--- src/rtl/slurm16_spi_pkg.sv ---
// Shared definitions for the slurm16 SPI target peripheral: register map,
// STATUS/CONTROL bit positions and the word driven when no TX data is queued.
package slurm16_spi_pkg;

  typedef enum logic [1:0] {
    REG_TXDATA  = 2'd0,
    REG_RXDATA  = 2'd1,
    REG_STATUS  = 2'd2,
    REG_CONTROL = 2'd3
  } reg_addr_e;

  // STATUS bit positions
  localparam int unsigned ST_RX_VALID  = 0;
  localparam int unsigned ST_TX_EMPTY  = 1;
  localparam int unsigned ST_OVERRUN   = 2;
  localparam int unsigned ST_UNDERRUN  = 3;
  localparam int unsigned ST_ABORT     = 4;
  localparam int unsigned ST_SS_ACTIVE = 5;

  // CONTROL bit positions
  localparam int unsigned CTL_EN   = 0;
  localparam int unsigned CTL_RXIE = 1;
  localparam int unsigned CTL_TXIE = 2;

  // Shifted out when the master clocks a word that software never supplied
  localparam logic [15:0] IDLE_FILL = 16'hFFFF;

endpackage

--- src/rtl/spi_input_sync.sv ---
// Synchronizer for one asynchronous SPI pin plus a history flop for edge
// detection. Flops reset to the pin's idle level so reset never fakes an edge.
module spi_input_sync #(
  parameter int unsigned STAGES = 2,
  parameter logic        IDLE   = 1'b0
) (
  input  logic clk,
  input  logic rst,
  input  logic din,
  output logic level,
  output logic rise,
  output logic fall
);

  logic [STAGES-1:0] chain;
  logic              hist;

  // Shift the pin through the synchronizer and remember the previous level
  always_ff @(posedge clk) begin
    if (rst) begin
      chain <= {STAGES{IDLE}};
      hist  <= IDLE;
    end else begin
      chain <= {chain[STAGES-2:0], din};
      hist  <= chain[STAGES-1];
    end
  end

  assign level = chain[STAGES-1];
  assign rise  = chain[STAGES-1] & ~hist;
  assign fall  = ~chain[STAGES-1] & hist;

endmodule

--- src/rtl/spi_target_port.sv ---
// SPI mode-0 target endpoint behind the slurm16 memory controller.
// Four registers (TXDATA, RXDATA, STATUS, CONTROL); all SPI pins are
// oversampled in the CLK domain, so SCK must be at most CLK/8.
module spi_target_port
  import slurm16_spi_pkg::*;
#(
  parameter int unsigned WORD_BITS   = 16,
  parameter int unsigned SYNC_STAGES = 2
) (
  input  logic                 CLK,
  input  logic                 RST,
  input  logic [1:0]           ADDR,
  input  logic [WORD_BITS-1:0] DATA_IN,
  output logic [WORD_BITS-1:0] DATA_OUT,
  input  logic                 WR,
  input  logic                 RD,
  input  logic                 SCK_I,
  input  logic                 SSb_I,
  input  logic                 SI,
  output logic                 SO,
  output logic                 SO_OE,
  output logic                 IRQ
);

  localparam int unsigned          CNT_W    = $clog2(WORD_BITS);
  localparam logic [CNT_W-1:0]     LAST_BIT = CNT_W'(WORD_BITS - 1);
  // Idle fill replicated to the configured word width
  localparam logic [WORD_BITS-1:0] FILL     = {WORD_BITS{IDLE_FILL[0]}};

  // Conditioned SPI pins
  logic sck_rise, sck_fall, sck_level_unused;
  logic ss_level, ss_rise, ss_fall;
  logic si_level, si_rise_unused, si_fall_unused;

  spi_input_sync #(.STAGES(SYNC_STAGES), .IDLE(1'b0)) u_sync_sck (
    .clk(CLK), .rst(RST), .din(SCK_I),
    .level(sck_level_unused), .rise(sck_rise), .fall(sck_fall)
  );

  spi_input_sync #(.STAGES(SYNC_STAGES), .IDLE(1'b1)) u_sync_ss (
    .clk(CLK), .rst(RST), .din(SSb_I),
    .level(ss_level), .rise(ss_rise), .fall(ss_fall)
  );

  spi_input_sync #(.STAGES(SYNC_STAGES), .IDLE(1'b1)) u_sync_si (
    .clk(CLK), .rst(RST), .din(SI),
    .level(si_level), .rise(si_rise_unused), .fall(si_fall_unused)
  );

  // Architectural state
  logic                 ctrl_en, ctrl_rxie, ctrl_txie;
  logic [WORD_BITS-1:0] tx_hold, tx_shift, rx_shift, rx_hold;
  logic                 tx_valid, rx_valid;
  logic [CNT_W-1:0]     bitcnt;
  logic                 word_done, ss_active;
  logic                 overrun, underrun, abort_flag;

  // Next-state values
  logic                 ctrl_en_n, ctrl_rxie_n, ctrl_txie_n;
  logic [WORD_BITS-1:0] tx_hold_n, tx_shift_n, rx_shift_n, rx_hold_n;
  logic                 tx_valid_n, rx_valid_n;
  logic [CNT_W-1:0]     bitcnt_n;
  logic                 word_done_n, ss_active_n;
  logic                 overrun_n, underrun_n, abort_n;
  logic [WORD_BITS-1:0] data_out_n;
  logic                 so_n, so_oe_n, irq_n;

  // Per-cycle helpers
  reg_addr_e            reg_sel;
  logic                 wr_tx, wr_st, wr_ctrl, rd_rx;
  logic                 frame_start, frame_end;
  logic                 tx_load;
  logic                 overrun_set, underrun_set, abort_set;
  logic [WORD_BITS-1:0] rx_word, status, ctrl_word;

  assign reg_sel     = reg_addr_e'(ADDR);
  assign wr_tx       = WR && (reg_sel == REG_TXDATA);
  assign wr_st       = WR && (reg_sel == REG_STATUS);
  assign wr_ctrl     = WR && (reg_sel == REG_CONTROL);
  assign rd_rx       = RD && (reg_sel == REG_RXDATA);
  assign frame_start = ss_fall && ctrl_en;
  // Clearing EN inside a frame ends it exactly as a deselect would
  assign frame_end   = ss_active && (ss_rise || (wr_ctrl && !DATA_IN[CTL_EN]));
  assign rx_word     = {rx_shift[WORD_BITS-2:0], si_level};

  // Register read views
  always_comb begin
    status                = '0;
    status[ST_RX_VALID]   = rx_valid;
    status[ST_TX_EMPTY]   = ~tx_valid;
    status[ST_OVERRUN]    = overrun;
    status[ST_UNDERRUN]   = underrun;
    status[ST_ABORT]      = abort_flag;
    status[ST_SS_ACTIVE]  = ss_active;
    ctrl_word             = '0;
    ctrl_word[CTL_EN]     = ctrl_en;
    ctrl_word[CTL_RXIE]   = ctrl_rxie;
    ctrl_word[CTL_TXIE]   = ctrl_txie;
  end

  // Next-state for SPI shifting and bus side effects. Ordering resolves
  // same-cycle collisions: an RXDATA read clears rx_valid before a completing
  // word may set it again, a TX load consumes the old tx_hold before a
  // TXDATA write lands, and flag sets override write-1-to-clear.
  always_comb begin
    ctrl_en_n    = ctrl_en;
    ctrl_rxie_n  = ctrl_rxie;
    ctrl_txie_n  = ctrl_txie;
    tx_hold_n    = tx_hold;
    tx_shift_n   = tx_shift;
    rx_shift_n   = rx_shift;
    rx_hold_n    = rx_hold;
    tx_valid_n   = tx_valid;
    rx_valid_n   = rx_valid;
    bitcnt_n     = bitcnt;
    word_done_n  = word_done;
    ss_active_n  = ss_active;
    tx_load      = 1'b0;
    overrun_set  = 1'b0;
    underrun_set = 1'b0;
    abort_set    = 1'b0;

    if (rd_rx) rx_valid_n = 1'b0;

    if (wr_ctrl) begin
      ctrl_en_n   = DATA_IN[CTL_EN];
      ctrl_rxie_n = DATA_IN[CTL_RXIE];
      ctrl_txie_n = DATA_IN[CTL_TXIE];
    end

    if (frame_start) begin
      ss_active_n = 1'b1;
      bitcnt_n    = '0;
      word_done_n = 1'b0;
      tx_load     = 1'b1;
    end else if (frame_end) begin
      if (bitcnt != '0) abort_set = 1'b1;
      ss_active_n = 1'b0;
      bitcnt_n    = '0;
      word_done_n = 1'b0;
    end else if (ss_active) begin
      if (sck_rise) begin
        if (bitcnt == LAST_BIT) begin
          bitcnt_n    = '0;
          word_done_n = 1'b1;
          if (rx_valid && !rd_rx) begin
            overrun_set = 1'b1;
          end else begin
            rx_hold_n  = rx_word;
            rx_valid_n = 1'b1;
          end
        end else begin
          rx_shift_n = rx_word;
          bitcnt_n   = bitcnt + 1'b1;
        end
      end else if (sck_fall) begin
        if (bitcnt == '0 && word_done) begin
          tx_load     = 1'b1;
          word_done_n = 1'b0;
        end else begin
          tx_shift_n = {tx_shift[WORD_BITS-2:0], 1'b1};
        end
      end
    end

    if (tx_load) begin
      if (tx_valid) begin
        tx_shift_n = tx_hold;
        tx_valid_n = 1'b0;
      end else begin
        tx_shift_n   = FILL;
        underrun_set = 1'b1;
      end
    end

    if (wr_tx) begin
      tx_hold_n  = DATA_IN;
      tx_valid_n = 1'b1;
    end

    overrun_n  = (overrun    & ~(wr_st & DATA_IN[ST_OVERRUN]))  | overrun_set;
    underrun_n = (underrun   & ~(wr_st & DATA_IN[ST_UNDERRUN])) | underrun_set;
    abort_n    = (abort_flag & ~(wr_st & DATA_IN[ST_ABORT]))    | abort_set;
  end

  // Registered outputs derived from the values being committed this cycle
  always_comb begin
    data_out_n = DATA_OUT;
    if (RD) begin
      unique case (reg_sel)
        REG_TXDATA:  data_out_n = '0;
        REG_RXDATA:  data_out_n = rx_hold;
        REG_STATUS:  data_out_n = status;
        REG_CONTROL: data_out_n = ctrl_word;
        default:     data_out_n = '0;
      endcase
    end
    so_oe_n = ctrl_en_n & ~ss_level;
    so_n    = so_oe_n ? tx_shift_n[WORD_BITS-1] : 1'b1;
    irq_n   = (ctrl_rxie_n & rx_valid_n) |
              (ctrl_txie_n & ~tx_valid_n) |
              (ctrl_rxie_n & (overrun_n | abort_n));
  end

  // State and output registers
  always_ff @(posedge CLK) begin
    if (RST) begin
      ctrl_en    <= 1'b0;
      ctrl_rxie  <= 1'b0;
      ctrl_txie  <= 1'b0;
      tx_hold    <= FILL;
      tx_shift   <= FILL;
      rx_shift   <= '0;
      rx_hold    <= '0;
      tx_valid   <= 1'b0;
      rx_valid   <= 1'b0;
      bitcnt     <= '0;
      word_done  <= 1'b0;
      ss_active  <= 1'b0;
      overrun    <= 1'b0;
      underrun   <= 1'b0;
      abort_flag <= 1'b0;
      DATA_OUT   <= '0;
      SO         <= 1'b1;
      SO_OE      <= 1'b0;
      IRQ        <= 1'b0;
    end else begin
      ctrl_en    <= ctrl_en_n;
      ctrl_rxie  <= ctrl_rxie_n;
      ctrl_txie  <= ctrl_txie_n;
      tx_hold    <= tx_hold_n;
      tx_shift   <= tx_shift_n;
      rx_shift   <= rx_shift_n;
      rx_hold    <= rx_hold_n;
      tx_valid   <= tx_valid_n;
      rx_valid   <= rx_valid_n;
      bitcnt     <= bitcnt_n;
      word_done  <= word_done_n;
      ss_active  <= ss_active_n;
      overrun    <= overrun_n;
      underrun   <= underrun_n;
      abort_flag <= abort_n;
      DATA_OUT   <= data_out_n;
      SO         <= so_n;
      SO_OE      <= so_oe_n;
      IRQ        <= irq_n;
    end
  end

endmodule

--- config.mk ---
export PLATFORM = ihp-sg13g2
export DESIGN_NAME = spi_target_port
export DESIGN_NICKNAME = d
export VERILOG_FILES = /design/src/rtl/slurm16_spi_pkg.sv /design/src/rtl/spi_input_sync.sv /design/src/rtl/spi_target_port.sv
export SDC_FILE = /design/constraint.sdc
export NUM_CORES = 1
export LEC_CHECK = 0
export BUFFER_PORTS_ARGS = -buffer_cell sg13g2_buf_2
export CAP_MARGIN = 30
export CORE_ASPECT_RATIO = 1.25
export CORE_MARGIN = 25
export CORE_UTILIZATION = 63
export DETAILED_ROUTE_END_ITERATION = 8
export GPL_ROUTABILITY_DRIVEN = 1
export GPL_TIMING_DRIVEN = 0
export PLACE_DENSITY_LB_ADDON = 0.15
export RECOVER_POWER = 25
export SLEW_MARGIN = 5
export SYNTH_ARGS = -nofsm -noshare
export SYNTH_HDL_FRONTEND = slang
export SYNTH_HIERARCHICAL = 1
export SYNTH_SLANG_ARGS = --single-unit
--- constraint.sdc ---
create_clock -name CLK -period 3.6 [get_ports CLK]
set_input_delay 0 -clock CLK [delete_from_list [all_inputs] [get_ports CLK]]
set_output_delay 0 -clock CLK [all_outputs]
set_load 0.005 [all_outputs]
==> metrics.cfg, run 1 <==
[drt]
antenna_left=0
vias_per_cell=5.82
vias=4146
wl_per_cell_um=24.7
metal4_length_um=1250
drtIter0Drc=343
routed_wl_um=17600
drc_errors=0
metal2Wirelength_um=10400
dr.pass1.iters=5
wl_metal3_um=5900
highest_layer=Metal5

[clocking]
cts_htree_levels=4
clock-root-buffer=buf_4
numCtsBuffers=17
tritoncts=done
cts.sinks=104
clock_latency_ns=0.34
cts_buffer_depth=2
clkTransAtPathRegs_ns=0.04

[sta]
slew_headroom=0.832
fmax_ghz=0.574
tns_ns=0
fin_crit_ns=1.74
tightest_slew_ns=0.422
rsz0062_at_grt=false
setup_viol=0
finalHoldViolCount=0
period_share=0.484
drv_fanout=1
hold_ws_ns=0.0798
fin_worst_skew_ns=0.0127
slew_viol_final=0

[outcome]
status=finished, violations left
violations=fanout limit

[die]
start_util=0.651
fp.dieH_um=182
io_pins=44
rows=34
n_tap_cell=0
core_area_mm2=0.0135
die_w_um=156
die_area_mm2=0.0284

[global_route]
antenna_found_initial=0
grt_pass1_wl_um=27600
grt.overflow.total=0
first_global_vias=4071
grt_max_degree=17
grt_use_total=0.0870

[setup_path]
crit_fanout=8
worstReg2RegStart=u_sync_ss/chain[1]
worst_setup_path_start_kind=register
worstPathArrival_ns=1.95
r2r_slack_ns=1.86
worst_r2r_path_depth=9
slowest_delay_ns=0.37
cp_common_cell=buf_1
r2r_end=rx_shift[6]
crit_slowest_cell=nor4_2
setup.worst_path.start=u_sync_ss/chain[1]
critical_path.cell_chain=nor2b_1 > and2_1 > buf_4 > buf_1 > nor4_2 > buf_8 > buf_1 > nand2_2 > a21oi_2
cp-endpoint=rx_shift[6]
worstPathRequired_ns=3.81
path_class=register to register
crit_path_end_kind=register

[final_layout]
finalNetCount=731
layout_common_cells=dfrbpq_1 (104), tiehi (104), nand2_1 (92)
drive_gt1_frac=0.112
area_growth_pct=23.7
n_antenna_cell=0

[logic_synthesis]
netlist_instances=495
syn_area_mm2=0.00880
syn_area_per_cell_um2=17.8
ys.warnings.count=6

[flow_run]
maxCapViolCount=0

[power_and_ir_drop]
ir_drop_v=0.00267
leakage_nw=227
p_per_area_mw_per_mm2=208

[worst_hold_path]
hold_class=input port to register

[placement]
place_hpwl_um=13400
io_buffers=40
place.gp.congestion=0.484

-- metrics by stage --
step                total power (W)  setup WS, ns  utilization  cells  area (µm²)
floorplan                   0.00160          2.42            -    595        9520
global placement            0.00163          2.25        0.732    635        9890
detailed placement          0.00164          1.88        0.747    663       10100
CTS                         0.00227          1.86        0.808    712       10900
global route                0.00233          1.72        0.805    712       10900
finish                      0.00226          1.86        0.805    712       10900
-- layout make-up --
cell class,instances,area (µm²)
Multi-Input combinational cell,347,3310
Sequential cell,104,5090
Inverter,10,54.4
Tie cell,104,755
Fill cell,542,2630
Buffer,30,308
Clock buffer,17,392
Timing Repair Buffer,92,922
Clock inverter,8,43.5
-- power breakdown --
| part | switching (W) | internal, W |
|---|---|---|
| clock network | 0.000281 | 0.000342 |
| logic | 0.0000604 | 0.0000443 |
| registers | 0.00000735 | 0.00153 |
-- critical path: cells and delay by family, from the launching register on --
family	cells	cell delay, ns
compound gates	1	0.07
buf+inv	4	0.66
simple gates	4	0.66
flops	1	0.23
-- flip-flops by register name (all words and copies together), names as in the netlist, 2 cells and up --
register	cells
DATA_OUT	16
bitcnt	4
rx_hold	16
rx_shift	15
tx_hold	16
tx_shift	16
u_sync_sck/chain	2
u_sync_si/chain	2
u_sync_ss/chain	2
-- routing by layer --
metal / up-vias / track usage
Metal2: 1839 / 0.253
Metal4: 5 / 0.00587
Metal3: 185 / 0.106
Metal5: - / 0
Metal1: 2117 / -
-- repair_timing --
action                    in CTS  in global routing
hold buffers                  24                  0
setup buffers                  0                  0
hold endpoints to repair      29                  0
gates resized for setup        0                  0
-- worst min path at each step --
| stage | start | end | slack, ns | cells past startpoint |
|---|---|---|---|---|
| after detailed placement | SCK_I | u_sync_sck/chain[0] | 0.15 | 2 |
| after global placement | SCK_I | u_sync_sck/chain[0] | 0.15 | 2 |
| after CTS | ADDR[0] | DATA_OUT[0] | 0.06 | 4 |
| after global routing | ADDR[0] | DATA_OUT[0] | 0.09 | 4 |
| after floorplan | RST | u_sync_sck/hist | 0.05 | 1 |
| final | ADDR[0] | DATA_OUT[0] | 0.08 | 4 |
Note: power is estimated with default switching activity, not from simulation.
==> inputs of run 2 (changes only) <==
- ABC_AREA: default -> 1
- CORE_UTILIZATION: 63 -> 53
- clock period: 3.6 -> 1.5 ns (I/O delays scaled with it)
==> run 2 against run 1 <==
The flow still finishes with violations (fanout limit). Synthesized cell count is 14% higher. Core utilization shrank 11 points. Die area rose by 16%. Wire length down 6.6%. Sequential share of layout area is 3.3 points lower. Power rose to 2.8 times the previous value. First-iteration DRC count down 19%. Clock power grew to 3.8 times the previous value. Cell area increased by 7.7%. Cell count rose by 12%. Worst hold slack got worse by 0.053 ns. Critical endpoint is now tx_shift[10].
==> metrics.cfg, run 2 <==
[final_layout]
drive_gt1_frac=0.129
final_common_cell=tiehi
n_antenna_cell=0
regArea_mm2=0.00510
finalNetCount=818
multi_input_area_mm2=0.00318
area_growth_pct=28.8
layout_common_cells=tiehi (104), dfrbpq_1 (103), nand2_1 (84)
nFillCells=800
fin_area_mm2=0.0117

[drt]
antenna_left=0
vias_per_cell=5.32
vias=4254
dr.pass1.iters=4
routed_wl_um=16400
drc_errors=0
wl_per_cell_um=20.6
drtIter0Drc=279

[sta]
slew_headroom=0.885
tightest_slew_ns=0.288
hold_ws_ns=0.0264
drv_fanout=1
fin_worst_skew_ns=0.00855
slew_viol_final=0
period_share=0.942
worst_slack_ns=0.0870
fin_crit_ns=1.41
rsz0062_at_grt=true
fmax_ghz=0.708
setup_viol=0
finalHoldViolCount=0

[setup_path]
crit_path_end_kind=register
crit_slowest_cell=dfrbpq_1
slowest_delay_ns=0.20
worst_setup_path_start_kind=register
cp.buffers_inverters=5
worstPathArrival_ns=1.58
critical-path-top-delay-family=buffers and inverters
path_class=register to register
worstPathRequired_ns=1.67
crit_fanout=8
critical_path.cell_chain=inv_2 > nor2_2 > inv_1 > nor3_2 > nand3_1 > nand2_2 > inv_1 > buf_2 > buf_1 > a21oi_1 > nand3_1

[clocking]
clock_latency_ns=0.30
numCtsBuffers=17
cts.sinks=104
cts_buffer_depth=2
clock-root-buffer=buf_8
cts_htree_levels=4
tritoncts=done
clkTransAtPathRegs_ns=0.03

[logic_synthesis]
syn_area_per_cell_um2=16.1
ys.warnings.count=6
netlist_instances=565
syn_area_mm2=0.00910

[flow_run]
maxCapViolCount=0

[power_and_ir_drop]
total_power_w=0.00635
p_per_area_mw_per_mm2=542
leakage_nw=388
ir_drop_v=0.00727

[die]
io_pins=44
rows=38
core_area_mm2=0.0168
fp.dieH_um=196
die_area_mm2=0.0329
start_util=0.543
n_tap_cell=0
die_w_um=167

[placement]
dp_slack_ns=-0.0516
place.gp.congestion=0.501
postPlaceCellArea_mm2=0.0104
place_hpwl_um=12500
io_buffers=42

[global_route]
grt_pass1_wl_um=26400
antenna_found_initial=0
first_global_vias=4258
grt.overflow.total=0
grt_use_total=0.0685
grt_max_degree=17

[worst_hold_path]
hold_class=input port to register

[outcome]
violations=fanout limit
status=finished, violations left

run 2: timing repair:
action	in CTS	in global routing
hold buffers	27	0
setup endpoints to repair	18	33
resized for setup	3	7
pin swaps	1	2
setup buffers	0	11
endpoints found under the hold margin	34	0
cloned	0	0
run 2: stage by stage:
stage | std cells | setup TNS, ns | util
2_1_floorplan | 665 | 0 | -
3_3_place_gp | 707 | 0 | 0.609
3_5_place_dp | 736 | -0.395 | 0.622
4_1_cts | 788 | 0 | 0.696
5_1_grt | 799 | -0.0992 | 0.700
6_report | 799 | 0 | 0.700
run 2: layer usage:
layer	vias up	GRT usage	wire length (µm)
Metal1	2287	-	-
Metal4	0	0.00203	726
Metal5	-	0	0
Metal3	130	0.0914	6020
Metal2	1837	0.193	9680
run 2: power breakdown:
group / total [W] / switching [W] / internal, W
Combinational: 0.000253 / 0.000151 / 0.000102
Clock: 0.00240 / 0.000790 / 0.00161
Sequential: 0.00370 / 0.0000149 / 0.00368
run 2: path summary, 6_finish.rpt:
check                                    startpoint                  end  slack, ns  cells after the start
worst min-delay path                        ADDR[1]              ctrl_en       0.03                      5
worst min register to register  u_sync_sck/chain[0]  u_sync_sck/chain[1]       0.25                      2
worst max-delay path                u_sync_sck/hist         tx_shift[10]       0.09                     11
worst max register to register      u_sync_sck/hist         tx_shift[10]       0.09                     11
run 2: worst min-delay path: cells and delay by family:
kind	cells	cell delay, ns
buffers and inverters	1	0.08
AND/OR/NAND/NOR	4	0.21
run 2: cell type report:
cell class / instances / share of cell area
Clock inverter: 8 / 0.00371
Sequential cell: 104 / 0.435
Buffer: 37 / 0.0330
Timing Repair Buffer: 109 / 0.0938
Clock buffer: 17 / 0.0639
Multi-Input combinational cell: 348 / 0.271
Inverter: 72 / 0.0353
Tie cell: 104 / 0.0644
==> inputs of run 3 (changes only) <==
- RECOVER_POWER: 25 -> 100
==> run 3 against run 2 <==
The run still ends with fanout limit unresolved. Wire length about the same. Worst hold slack got worse by 0.0058 ns. Clock power about the same. Combinational power about the same. Worst setup slack gained 0.0055 ns. Via count is 0.19% higher. Clock skew about the same. Critical path type unchanged. Critical endpoint unchanged.
==> metrics.cfg, run 3 (synthesis results as in run 2) <==
[outcome]
status=finished, violations left
violations=fanout limit

[placement]
dp_slack_ns=-0.0516
place.gp.congestion=0.501
place_hpwl_um=12500
io_buffers=42

[clocking]
clock-root-buffer=buf_8
cts.sinks=104
tritoncts=done
cts_htree_levels=4
cts_buffer_depth=2
clkTransAtPathRegs_ns=0.03
clock_latency_ns=0.30
numCtsBuffers=17

[final_layout]
layout_common_cells=tiehi (104), dfrbpq_1 (103), nand2_1 (84)
final_common_cell=tiehi
n_antenna_cell=0
drive_gt1_frac=0.125
finalNetCount=818
area_growth_pct=28.7
final_util=0.699

[power_and_ir_drop]
leakage_nw=389
clkPwrFrac=0.378
p_int_w=0.00540
switchingPower_w=0.000956
ir_drop_v=0.00727
swShare=0.151
power_frac_seq=0.582
p_per_area_mw_per_mm2=542
combPwrFrac=0.040

[setup_path]
worst_setup_path_start_kind=register
worstPathArrival_ns=1.57
crit_path_end_kind=register
crit_fanout=8
path_class=register to register
worstPathRequired_ns=1.67
worstReg2RegStart=u_sync_sck/hist
worst_r2r_path_depth=11
r2r_end=tx_shift[10]
r2r_slack_ns=0.09

[flow_run]
maxCapViolCount=0

[drt]
drtIter0Drc=287
routed_wl_um=16400
vias=4262
metal2Wirelength_um=9680
vias_per_cell=5.33
dr.pass1.iters=4
wl_per_cell_um=20.6
wl_metal3_um=6030
drc_errors=0
metal4_length_um=723
antenna_left=0

[sta]
fin_worst_skew_ns=0.00855
fmax_ghz=0.710
fin_crit_ns=1.41
rsz0062_at_grt=true
finalHoldViolCount=0
hold_ws_ns=0.0206
period_share=0.938
worst_slack_ns=0.0925
tightest_slew_ns=0.288
slew_viol_final=0
drv_fanout=1
slew_headroom=0.885
setup_viol=0

[die]
start_util=0.543
core_area_mm2=0.0168
rows=38
fp.dieH_um=196
n_tap_cell=0
die_w_um=167
die_area_mm2=0.0329
io_pins=44

[worst_hold_path]
hold_class=input port to register
hp-start=ADDR[1]
hold_end=ctrl_en
min_path_cells=5

[global_route]
grt_use_total=0.0685
first_global_vias=4258
antenna_found_initial=0
grt_pass1_wl_um=26400
grt_max_degree=17
grt.overflow.total=0

==> run 3: changes by cell type in the layout (fill, tap and decap cells not counted) <==
cell / previous run / this run
buf_1: 77 / 78
buf_4: 6 / 5
inv_1: 72 / 73
inv_2: 6 / 5
nor2_1: 23 / 24
nor2_2: 8 / 7
==> run 3: layout make-up <==
| type | instances | area, µm² |
|---|---|---|
| sequential | 104 | 5100 |
| inverter | 72 | 412 |
| clock buffer | 17 | 749 |
| buffer | 37 | 379 |
| timing repair buffer | 109 | 1100 |
| fill | 802 | 5040 |
| tie | 104 | 755 |
| clock inverter | 8 | 43.5 |
| multi-input combinational | 348 | 3180 |
==> run 3: metrics by stage <==
step                      TNS, ns  power (W)  area (µm²)  instances
after global placement          0    0.00392       10200        707
after global routing       -0.131    0.00653       11700        799
after CTS                       0    0.00639       11700        788
after floorplan                 0    0.00385        9820        665
final                           0    0.00635       11700        799
after detailed placement   -0.395    0.00394       10400        736
==> run 3: worst max-delay path: stages (launching register included) <==
cell      delay [ns]
dfrbpq_1        0.20
inv_2           0.04
nor2_2          0.04
inv_1           0.04
nor3_2          0.09
nand3_1         0.16
nand2_2         0.08
inv_1           0.13
buf_2           0.14
buf_1           0.16
a21oi_1         0.10
nand3_1         0.10
==> run 3: power groups by stage <==
stage | sequential [W] | clock, W | combinational (W)
after floorplan | 0.00372 | 0 | 0.000130
final | 0.00370 | 0.00240 | 0.000252
after global routing | 0.00370 | 0.00255 | 0.000282
after CTS | 0.00370 | 0.00244 | 0.000250
after global placement | 0.00373 | 0 | 0.000193
after detailed placement | 0.00373 | 0 | 0.000207
==> run 3: per-layer routing <==
layer,part of all wire,vias up,GRT usage
Metal1,-,2287,-
Metal2,0.59,1843,0.193
Metal3,0.37,132,0.0914
Metal4,0.044,0,0.00203
Metal5,0,-,0
==> run 3: worst max path at each step <==
| stage | from | cells after the start | end | slack (ns) |
|---|---|---|---|---|
| 6_report | u_sync_sck/hist | 11 | tx_shift[10] | 0.09 |
| 5_1_grt | u_sync_sck/hist | 11 | tx_shift[14] | -0.03 |
| 4_1_cts | u_sync_ss/chain[1] | 13 | rx_hold[8] | 0.01 |
| 3_5_place_dp | u_sync_ss/chain[1] | 13 | rx_hold[13] | -0.05 |
| 3_3_place_gp | u_sync_ss/chain[1] | 12 | rx_shift[11] | 0.18 |
| 2_1_floorplan | u_sync_sck/chain[1] | 12 | rx_hold[10] | 0.31 |
==> run 3: timing repair <==
item,4_1_cts,5_1_grt
hold endpoints to repair,34,0
endpoints found under the setup margin,18,33
gates resized for setup,3,7
setup buffers,0,11
hold buffers,27,0
pin swaps,1,2
